## src/rtl/hazard_scoreboard.sv

```systemverilog
// Forwarding and hazard-detection scoreboard beside decode: shadows in-flight producers
// with a result-ready countdown and derives forward selects, a decode stall and a stall counter.
`timescale 1ns/1ps
module hazard_scoreboard #(
    parameter  int REG_ADDR_WIDTH = 5,
    parameter  int STAGES         = 3,
    parameter  int LAT_WIDTH      = 2,
    localparam int SEL_WIDTH      = $clog2(STAGES + 1)
) (
    input  logic                      clk,
    input  logic                      rst_n,
    input  logic                      freeze,
    input  logic                      flush,
    input  logic                      id_valid,
    input  logic [REG_ADDR_WIDTH-1:0] id_rs1,
    input  logic [REG_ADDR_WIDTH-1:0] id_rs2,
    input  logic                      id_use_rs1,
    input  logic                      id_use_rs2,
    input  logic [REG_ADDR_WIDTH-1:0] id_rd,
    input  logic                      id_regwrite,
    input  logic [LAT_WIDTH-1:0]      id_lat,
    output logic [SEL_WIDTH-1:0]      fwd_a,
    output logic [SEL_WIDTH-1:0]      fwd_b,
    output logic                      hazard_stall,
    output logic [31:0]               stall_count
);

    typedef struct packed {
        logic [SEL_WIDTH-1:0] sel;
        logic                 haz;
    } fwd_t;

    // Index k-1 holds downstream position k; index 0 is the youngest producer.
    logic                      r_valid [STAGES];
    logic [REG_ADDR_WIDTH-1:0] r_rd    [STAGES];
    logic [LAT_WIDTH-1:0]      r_cnt   [STAGES];
    logic [31:0]               r_stall_count;

    fwd_t                      w_res_a;
    fwd_t                      w_res_b;
    logic                      w_stall;
    logic                      w_issue;
    logic [LAT_WIDTH-1:0]      w_lat;

    // Scanning oldest to youngest lets the youngest matching producer overwrite the result.
    function automatic fwd_t resolve(input logic [REG_ADDR_WIDTH-1:0] rs,
                                     input logic                      use_rs);
        fwd_t res;
        res = '0;
        if (use_rs && rs != '0) begin
            for (int k = STAGES - 1; k >= 0; k--) begin
                if (r_valid[k] && r_rd[k] == rs) begin
                    if (r_cnt[k] == '0) begin
                        res.sel = SEL_WIDTH'(k + 1);
                        res.haz = 1'b0;
                    end else begin
                        res.sel = '0;
                        res.haz = 1'b1;
                    end
                end
            end
        end
        return res;
    endfunction

    always_comb begin
        // NOTE: every always_comb output gets a default first, so no path can infer a latch.
        w_lat   = id_lat;
        w_res_a = resolve(id_rs1, id_use_rs1);
        w_res_b = resolve(id_rs2, id_use_rs2);
        w_stall = id_valid & ~flush & (w_res_a.haz | w_res_b.haz);
        w_issue = id_valid & id_regwrite & ~flush & ~w_stall;
        if (int'(id_lat) >= STAGES) begin
            w_lat = LAT_WIDTH'(STAGES - 1);
        end
    end

    assign fwd_a        = w_res_a.sel;
    assign fwd_b        = w_res_b.sel;
    assign hazard_stall = w_stall;
    assign stall_count  = r_stall_count;

    // NOTE: the records are only a few flops and their valid bits must clear on reset,
    // so the whole shadow is reset rather than just the valid bits.
    always_ff @(posedge clk or negedge rst_n) begin
        if (!rst_n) begin
            for (int k = 0; k < STAGES; k++) begin
                r_valid[k] <= 1'b0;
                r_rd[k]    <= '0;
                r_cnt[k]   <= '0;
            end
        end else if (!freeze) begin
            // NOTE: non-blocking assignments let every position read its neighbour's old value.
            r_valid[0] <= w_issue;
            r_rd[0]    <= w_issue ? id_rd : '0;
            r_cnt[0]   <= w_issue ? w_lat : '0;
            for (int k = 1; k < STAGES; k++) begin
                r_valid[k] <= r_valid[k-1];
                r_rd[k]    <= r_rd[k-1];
                r_cnt[k]   <= (r_cnt[k-1] == '0) ? '0 : r_cnt[k-1] - 1'b1;
            end
        end
    end

    always_ff @(posedge clk or negedge rst_n) begin
        if (!rst_n) begin
            r_stall_count <= '0;
        end else if (!freeze && w_stall && r_stall_count != 32'hFFFF_FFFF) begin
            r_stall_count <= r_stall_count + 32'd1;
        end
    end

endmodule

```

## config.mk

```make
export PLATFORM = ihp-sg13g2
export DESIGN_NAME = hazard_scoreboard
export DESIGN_NICKNAME = d
export VERILOG_FILES = /design/src/rtl/hazard_scoreboard.sv
export SDC_FILE = /design/constraint.sdc
export NUM_CORES = 1
export LEC_CHECK = 0
export ABC_CLOCK_PERIOD_IN_PS = 2240
export BUFFER_PORTS_ARGS = -buffer_cell sg13g2_buf_2
export CAP_MARGIN = 10
export CORE_MARGIN = 20
export CORE_UTILIZATION = 38
export CTS_CLUSTER_DIAMETER = 150
export DETAILED_ROUTE_END_ITERATION = 8
export GPL_TIMING_DRIVEN = 0
export MAX_ROUTING_LAYER = Metal4
export PLACE_DENSITY = 0.61
export SKIP_CTS_REPAIR_TIMING = 1
export SYNTH_ARGS = -nofsm -noshare
export SYNTH_HDL_FRONTEND = slang
export SYNTH_SLANG_ARGS = --single-unit
```

## constraint.sdc

```tcl
create_clock -name clk -period 2.24 [get_ports clk]
set_clock_uncertainty 0.15 [all_clocks]
set_input_delay 0.224 -clock clk [delete_from_list [all_inputs] [get_ports clk]]
set_output_delay 0.224 -clock clk [all_outputs]
set_load 0.02 [all_outputs]
```

==> results of run 1 <==
placed cells by master (no fill, tap or decap), types with 3 or more instances in the layout:
cell,netlist,final
o21ai_1,16,16
or4_1,4,4
and2_1,9,9
nand3b_1,6,6
buf_1,5,21
and3_1,3,3
a22oi_1,6,6
nand4_1,4,4
buf_2,1,62
nor3_1,17,17
nand2_1,27,27
nand3_1,15,15
a21oi_1,6,6
inv_1,18,18
nor4_1,16,16
xor2_1,43,43
xnor2_1,17,17
mux2_1,12,12
dfrbpq_1,56,56
buf_4,5,14
nand2b_1,4,4
nor2_1,16,16
and4_1,5,5
metal layers:
| metal | vias to the layer above | part of all wire |
|---|---|---|
| Metal2 | 1102 | 0.54 |
| Metal4 | 0 | 0.014 |
| Metal3 | 25 | 0.44 |
| Metal1 | 1323 | - |
| Metal5 | - | 0 |
cells by family after synthesis:
group                     share of synthesized area
and+or+nand+nor                               0.228
muxes                                        0.0386
buffers and inverters                        0.0425
xor gates and xnor gates                      0.155
AOI/OAI and AO/OA                            0.0492
DFF                                           0.487
report_power, final:
| group | total, W | internal, W | switching [W] |
|---|---|---|---|
| Combinational | 0.000116 | 0.0000545 | 0.0000614 |
| Clock | 0.000348 | 0.000148 | 0.000199 |
| Sequential | 0.00137 | 0.00135 | 0.0000153 |
per-stage QoR:
| step | hold WS [ns] | instances |
|---|---|---|
| detailed placement | 0.131 | 398 |
| global route | 0.00149 | 408 |
| global placement | 0.125 | 382 |
| finish | 0.0197 | 408 |
| floorplan | 0.112 | 321 |
| CTS | 0.00635 | 407 |
worst register-to-register path, stage delays in order (launching register included):
cell,delay [ns]
dfrbpq_1,0.23
xor2_1,0.12
nor4_1,0.24
a22oi_1,0.14
o21ai_1,0.09
a22oi_1,0.11
buf_4,0.11
buf_4,0.08
buf_1,0.17
nor4_1,0.24
xor2_1,0.14
flip-flops by register name (all words and copies together), names as in the netlist:
signal and flops:
r_cnt 6, r_rd 15, r_valid 3, stall_count 32
cell type report:
type | instances | area (sq um)
sequential | 56 | 2740
clock buffer | 9 | 131
multi-input combinational | 235 | 2650
timing repair buffer | 78 | 686
inverter | 18 | 98.0
buffer | 12 | 142
fill | 866 | 7780
how the worst min path moves through the flow:
| stage | startpoint | endpoint | slack [ns] |
|---|---|---|---|
| 2_1_floorplan | r_cnt[1] | r_cnt[1] | 0.11 |
| 3_3_place_gp | r_cnt[1] | r_cnt[1] | 0.12 |
| 5_1_grt | id_rd[3] | r_rd[13] | 0.001 |
| 4_1_cts | id_rd[4] | r_rd[14] | 0.006 |
| 3_5_place_dp | stall_count[30] | stall_count[30] | 0.13 |
| 6_report | id_rd[3] | r_rd[13] | 0.02 |
==> out/metrics.csv, run 1 <==
metric,value,unit
critPathArrivalTime,1.92,ns
grt_max_degree,9,
crit_chain,xor2_1 -> nor4_1 -> a22oi_1 -> o21ai_1 -> a22oi_1 -> buf_4 -> buf_4 -> buf_1 -> nor4_1 -> xor2_1,
drtAntennaViolNets,0,
syn_to_final_growth,14.5,%
power.total,0.00183,W
gp_congestion,0.635,
grt.total_usage,0.0806,
synth_cell_types,29,
maxSlewViolCount,0,
critical_path.startpoint,r_rd[11],
place_ws,0.187,ns
min_period,1.96,ns
r2r_slack,0.28,ns
yosysMostFrequentCell,dfrbpq_1,
drt-wirelength-per-cell,27.1,um
num_vias,2450,
min_path_type,in -> reg,
portBuffers,61,
timing.setup.critical_path_class,reg -> reg,
setup_violations,0,
crit_fanout,8,
synth_top_area_cell,dfrbpq_1,
max_stage_delay,0.24,ns
num_rows,31,
totalWireLength,11100,um
crit_required,2.20,ns
status,"complete, no violations",
ir_drop,0.00229,V
path_clk_slew,0.05,ns
tap_cells,0,
synth_top_area_share,0.487,
avgSynthCellArea,17.6,sq um
hold_viol_final,0,
grt_pass1_wl,17100,um
die-area,0.0262,sq mm
vias_per_cell,6.00,
use_metal2,0.146,
end_kind,flip-flop,
die_w,162,um
total_leakage_power,511,nW
yosysSeqAreaShare,0.487,
synth.area.top_cells,"dfrbpq_1, xor2_1, xnor2_1",
ys_warn_count,1,
ys_seq_elements,56,
drcViolationCount,0,
ios,62,
wl_metal4,158,um
crit_slowest_cell,nor4_1,
drt_pre_antenna_iters,4,
r2r-start,r_rd[11],
final_area,0.00645,sq mm
grtUsagemetal3,0.0923,
crit_end,stall_count[29],
tightest_slew,0.334,ns
startpoint_type,flip-flop,
slew_headroom,0.867,
place_area,0.00630,sq mm
fanout_violations,0,
tns,0,ns
core_area,0.0142,sq mm
clock_sinks,56,
antenna_cells,0,
maxCapViolations,0,
cts_tree,built,
numCtsBuffers,9,
syn_area,0.00563,sq mm
min_period_over_period,0.874,
cp.depth,10,
grtUsagemetal4,0,
fin_util,0.453,
path_delay_family,simple AND/OR/NAND/NOR gates,
power.density,284,mW/mm^2
clock_path_buffers,2,
layout-drive-gt1-share,0.199,
start_util,0.396,
cts.htree.levels,3,
r2r_cells,10,
wl_metal2,6010,um
synth.top_cells.by_count,"dfrbpq_1, xor2_1, nand2_1",
die_h,162,um
root_buffer,buf_4,
syn_nets,346,
wl_metal3,4890,um
grt_pass1_vias,2582,
worstSkewPairLatency,0.23,ns
hpwl,8990,um
timing.fmax,511,MHz
rr_endpoint,stall_count[29],
antenna_found_initial,0,
drt_iter0_drc,94,
layout_setup_ws,0.282,ns
grt_most_used_layer,Metal2,
final_nets,435,
crit_buf_inv,3,
overflow,0,
synth_flop_cell,dfrbpq_1,
syn_inst,321,
hold_depth,3,
rsz0062_at_grt,no,
(Power assumes the default switching activity.)
==> run 2, diff against run 1 <==
Settings changed: CORE_ASPECT_RATIO set to 0.75.
==> run 2 against run 1 <==
  * Non-clock buffer count is 1 lower
  * Combinational power about the same
  * Core utilization rose by 0.22 points
  * Via count fell by 1.1%
  * Wire length grew 0.41%
  * Total power up 10%
  * Critical path depth decreased by 1
  * Global-route usage is 0.099 points lower
==> out/metrics.csv, run 2 (synthesis results as in run 1) <==
metric,value,unit,change
grt.total_usage,0.0797,,-0.000990
grt_pass1_wl,17300,um,+1.1%
root_buffer,buf_8,,
start_util,0.394,,-0.00206
crit_fanout,8,,unchanged
power.total,0.00202,W,+10%
startpoint_type,flip-flop,,
timing.setup.critical_path_class,reg -> reg,,
maxSlewViolCount,0,,unchanged
min_period_over_period,0.879,,+0.00463
drt_iter0_drc,108,,+15%
largest_reg_flops,32,,unchanged
antenna_found_initial,0,,unchanged
r2r_slack,0.27,ns,about the same
numCtsBuffers,9,,unchanged
drtAntennaViolNets,0,,unchanged
place_ws,0.285,ns,+0.0982 ns
timing.fmax,508,MHz,-0.53%
syn_to_final_growth,15.7,%,
ir_drop,0.00417,V,+82%
min_path_type,in -> reg,,
num_vias,2423,,-1.1%
critical_path.startpoint,stall_count[11],,
gp_congestion,0.628,,-1.1%
tns,0,ns,unchanged
core_area,0.0143,sq mm,+0.52%
layout_setup_ws,0.272,ns,-0.0104 ns
grt_pass1_vias,2665,,+3.2%
rr_endpoint,stall_count[14],,
worstSkewPairLatency,0.18,ns,-0.05 ns
r2r-start,stall_count[11],,
crit_end,stall_count[14],,
totalWireLength,11100,um,+0.41%
setup_violations,0,,unchanged
vias_per_cell,5.95,,-0.86%
layout-drive-gt1-share,0.199,,+0.000488
total_leakage_power,516,nW,+0.93%
num_rows,27,,-13%
final_cell_mix,"buf_2, dfrbpq_1, xor2_1, nand2_1, buf_1",,
rsz0062_at_grt,no,,
layout_commonest_cell,buf_2,,
tap_cells,0,,unchanged
die_w,181,um,+12%
clock_sinks,56,,unchanged
tightest_slew,0.388,ns,+0.0543 ns
fanout_violations,0,,unchanged
maxCapViolations,0,,unchanged
r2r_cells,9,,-1
crit_required,2.14,ns,-0.06 ns
ios,62,,unchanged
path_clk_slew,0.03,ns,-0.02 ns
cts.htree.levels,3,,unchanged
grt_max_degree,9,,unchanged
hold_viol_final,0,,unchanged
die-area,0.0263,sq mm,+0.38%
hpwl,8880,um,-1.2%
drcViolationCount,0,,unchanged
critPathArrivalTime,1.87,ns,-0.05 ns
portBuffers,61,,unchanged
fin_util,0.455,,+0.00221
cts_tree,built,,
status,"complete, no violations",,
power.density,311,mW/mm^2,+9.3%
clock_path_buffers,2,,unchanged
drt_pre_antenna_iters,4,,unchanged
min_period,1.97,ns,+0.0104 ns
antenna_cells,0,,unchanged
overflow,0,,unchanged
drt-wirelength-per-cell,27.3,um,+0.65%
end_kind,flip-flop,,
die_h,145,um,-10%
slew_headroom,0.845,,-0.0216
final_nets,434,,-0.23%
run 2: critical path, stage by stage (launching register included):
cell	delay [ns]
dfrbpq_1	0.24
and4_1	0.22
nand4_1	0.26
or4_1	0.26
buf_4	0.10
nor2_2	0.13
buf_8	0.12
buf_1	0.17
nor3_1	0.09
xor2_1	0.10
run 2: report_power, final:
part | internal (W) | switching, W
Sequential | 0.00136 | 0.0000166
Clock | 0.000296 | 0.000238
Combinational | 0.0000535 | 0.0000593
run 2: how the worst min path moves through the flow:
stage | from | endpoint | slack (ns) | cells after the start
2_1_floorplan | r_cnt[1] | r_cnt[1] | 0.11 | 2
3_5_place_dp | r_cnt[0] | r_cnt[0] | 0.13 | 2
4_1_cts | id_lat[0] | r_cnt[4] | 0.06 | 3
6_report | id_lat[0] | r_cnt[4] | 0.07 | 3
3_3_place_gp | r_cnt[1] | r_cnt[1] | 0.13 | 2
5_1_grt | id_rd[1] | r_rd[11] | 0.06 | 3
run 2: metal layers:
metal | global-route usage | vias up | wire, um
Metal4 | 0 | 0 | 127
Metal2 | 0.134 | 1077 | 5730
Metal3 | 0.0986 | 27 | 5240
Metal5 | - | - | 0
Metal1 | - | 1319 | -
run 2: layout make-up:
type | count | area [sq um]
clock buffers | 9 | 212
flip-flops and latches | 56 | 2740
repair buffers | 77 | 670
inverters | 18 | 98.0
fillers | 861 | 7790
plain buffers | 12 | 142
multi-input cells | 235 | 2650
run 2: stage by stage:
stage | hold WS (ns) | instance area (sq um) | cells
floorplan | 0.112 | 5630 | 321
global placement | 0.126 | 6190 | 382
detailed placement | 0.130 | 6300 | 398
CTS | 0.0561 | 6520 | 407
global route | 0.0634 | 6520 | 407
finish | 0.0700 | 6520 | 407
==> run 3, diff against run 2 <==
Settings changed: ABC_CLOCK_PERIOD_IN_PS 2240 to 2450, CORE_MARGIN 20 to 35.
Clock period 2.24 ns to 2.45 ns, I/O delays scaled along.
==> run 3 against run 2 <==
  * Register-to-register slack gained 0.19 ns
  * Cell count is the same
  * Sequential power shrank 9%
  * Critical path depth is the same
  * Die area grew 41%
  * Non-clock buffer count is the same
  * Combinational power shrank 7%
  * Count of clock-buffer cells in the layout is the same
  * Flip-flop and latch count is the same
  * First-iteration DRC count grew 12%
  * Core utilization is the same
  * Clock power shrank 9.0%
  * Critical path type unchanged
  * Critical endpoint is now stall_count[7]
  * Largest power group unchanged
  * Highest routed layer unchanged
==> out/metrics.csv, run 3 (synthesis results as in run 1) <==
metric,value,unit,change
drt-wirelength-per-cell,30.2,um,+11%
critPathArrivalTime,1.90,ns,+0.03 ns
status,"complete, no violations",,
power.density,284,mW/mm^2,-8.6%
timing.fmax,502,MHz,-1.1%
path_delay_family,simple AND/OR/NAND/NOR gates,,
hold-path-endpoint,r_rd[11],,
tightest_slew,0.373,ns,-0.0152 ns
clock_path_buffers,2,,unchanged
maxSlewViolCount,0,,unchanged
layout_setup_ws,0.460,ns,+0.188 ns
crit_fanout,8,,unchanged
r2r-start,stall_count[11],,
maxCapViolations,0,,unchanged
layout_commonest_cell,buf_2,,
die-area,0.0369,sq mm,+41%
drtAntennaViolNets,0,,unchanged
num_vias,2502,,+3.3%
die_w,211,um,+17%
min_from,id_rd[1],,
drt_iter0_drc,121,,+12%
timing.setup.critical_path_class,reg -> reg,,
path_clk_slew,0.03,ns,about the same
r2r_cells,9,,unchanged
overflow,0,,unchanged
layout-drive-gt1-share,0.199,,unchanged
end_kind,flip-flop,,
drt_pre_antenna_iters,4,,unchanged
rsz0062_at_grt,no,,
grt_pass1_wl,18300,um,+5.7%
start_util,0.394,,unchanged
min_period,1.99,ns,+0.0222 ns
max_stage_delay,0.26,ns,about the same
tns,0,ns,unchanged
syn_to_final_growth,15.7,%,unchanged
tap_cells,0,,unchanged
grt_max_degree,9,,unchanged
fanout_violations,0,,unchanged
startpoint_type,flip-flop,,
crit_required,2.36,ns,+0.22 ns
die_h,175,um,+21%
crit_buf_inv,3,,unchanged
hold_viol_final,0,,unchanged
numCtsBuffers,9,,unchanged
worstSkewPairLatency,0.18,ns,about the same
min_path_type,in -> reg,,
crit_slowest_cell,or4_1,,
cts_tree,built,,
ir_drop,0.00269,V,-36%
rr_endpoint,stall_count[7],,
portBuffers,61,,unchanged
worst_hold_slack,0.0917,ns,+0.0218 ns
ios,62,,unchanged
root_buffer,buf_8,,
clock_sinks,56,,unchanged
hpwl,10000,um,+13%
place_ws,0.461,ns,+0.177 ns
antenna_found_initial,0,,unchanged
antenna_cells,0,,unchanged
gp_congestion,0.612,,-2.6%
hold_depth,3,,unchanged
crit_chain,and4_1 -> nand4_1 -> or4_1 -> buf_4 -> nor2_2 -> buf_8 -> buf_1 -> nor3_1 -> xnor2_1,,
slew_headroom,0.851,,+0.00608
final_nets,434,,unchanged
cts.htree.levels,3,,unchanged
total_leakage_power,513,nW,-0.54%
largest_reg_flops,32,,unchanged
grt.total_usage,0.0606,,-0.0190
min_period_over_period,0.812,,-0.0663
final_cell_mix,"buf_2, dfrbpq_1, xor2_1, nand2_1, buf_1",,
vias_per_cell,6.15,,+3.3%
core_area,0.0143,sq mm,unchanged
totalWireLength,12300,um,+11%
r2r_slack,0.46,ns,+0.19 ns
grt_pass1_vias,2655,,-0.38%
num_rows,27,,unchanged
drcViolationCount,0,,unchanged
setup_violations,0,,unchanged
[run 3: cell counts in the layout (fill, tap and decap cells not counted)]
Identical to the previous run, type by type.
[run 3: through the flow]
step | utilization | instances | total power, W | cell area, sq um
2_1_floorplan | - | 321 | 0.00132 | 5630
3_3_place_gp | 0.433 | 382 | 0.00137 | 6190
3_5_place_dp | 0.441 | 398 | 0.00138 | 6300
4_1_cts | 0.455 | 407 | 0.00187 | 6520
5_1_grt | 0.455 | 407 | 0.00191 | 6520
6_report | 0.455 | 407 | 0.00185 | 6520
[run 3: area by class of cell]
type	count	area (sq um)
inverters	18	98.0
fillers	885	7790
plain buffers	12	142
clock buffers	9	212
multi-input cells	235	2650
repair buffers	77	670
flip-flops and latches	56	2740
[run 3: per-layer routing]
metal   wire [um]  part of all wire  track usage  vias to the layer above
Metal1          -                 -            -                     1319
Metal2       6580              0.54        0.108                     1144
Metal3       5500              0.45       0.0712                       39
Metal4        197             0.016            0                        0
Metal5          0                 0            -                        -
[run 3: where the power goes]
group / switching, W / internal [W]
clock network: 0.000216 / 0.000271
registers: 0.0000153 / 0.00124
logic: 0.0000557 / 0.0000489
[run 3: worst max-delay path by stage]
stage | slack [ns] | cells past startpoint | start | end
floorplan | 0.83 | 9 | stall_count[11] | stall_count[12]
global placement | 0.65 | 10 | id_rs1[3] | stall_count[30]
detailed placement | 0.46 | 11 | id_rs1[3] | stall_count[30]
CTS | 0.46 | 9 | stall_count[11] | stall_count[14]
global route | 0.32 | 9 | stall_count[11] | stall_count[1]
finish | 0.46 | 9 | stall_count[11] | stall_count[7]
[run 3: tightest hold or removal path: stages]
cell,delay (ns)
buf_2,0.06
inv_1,0.03
o21ai_1,0.05
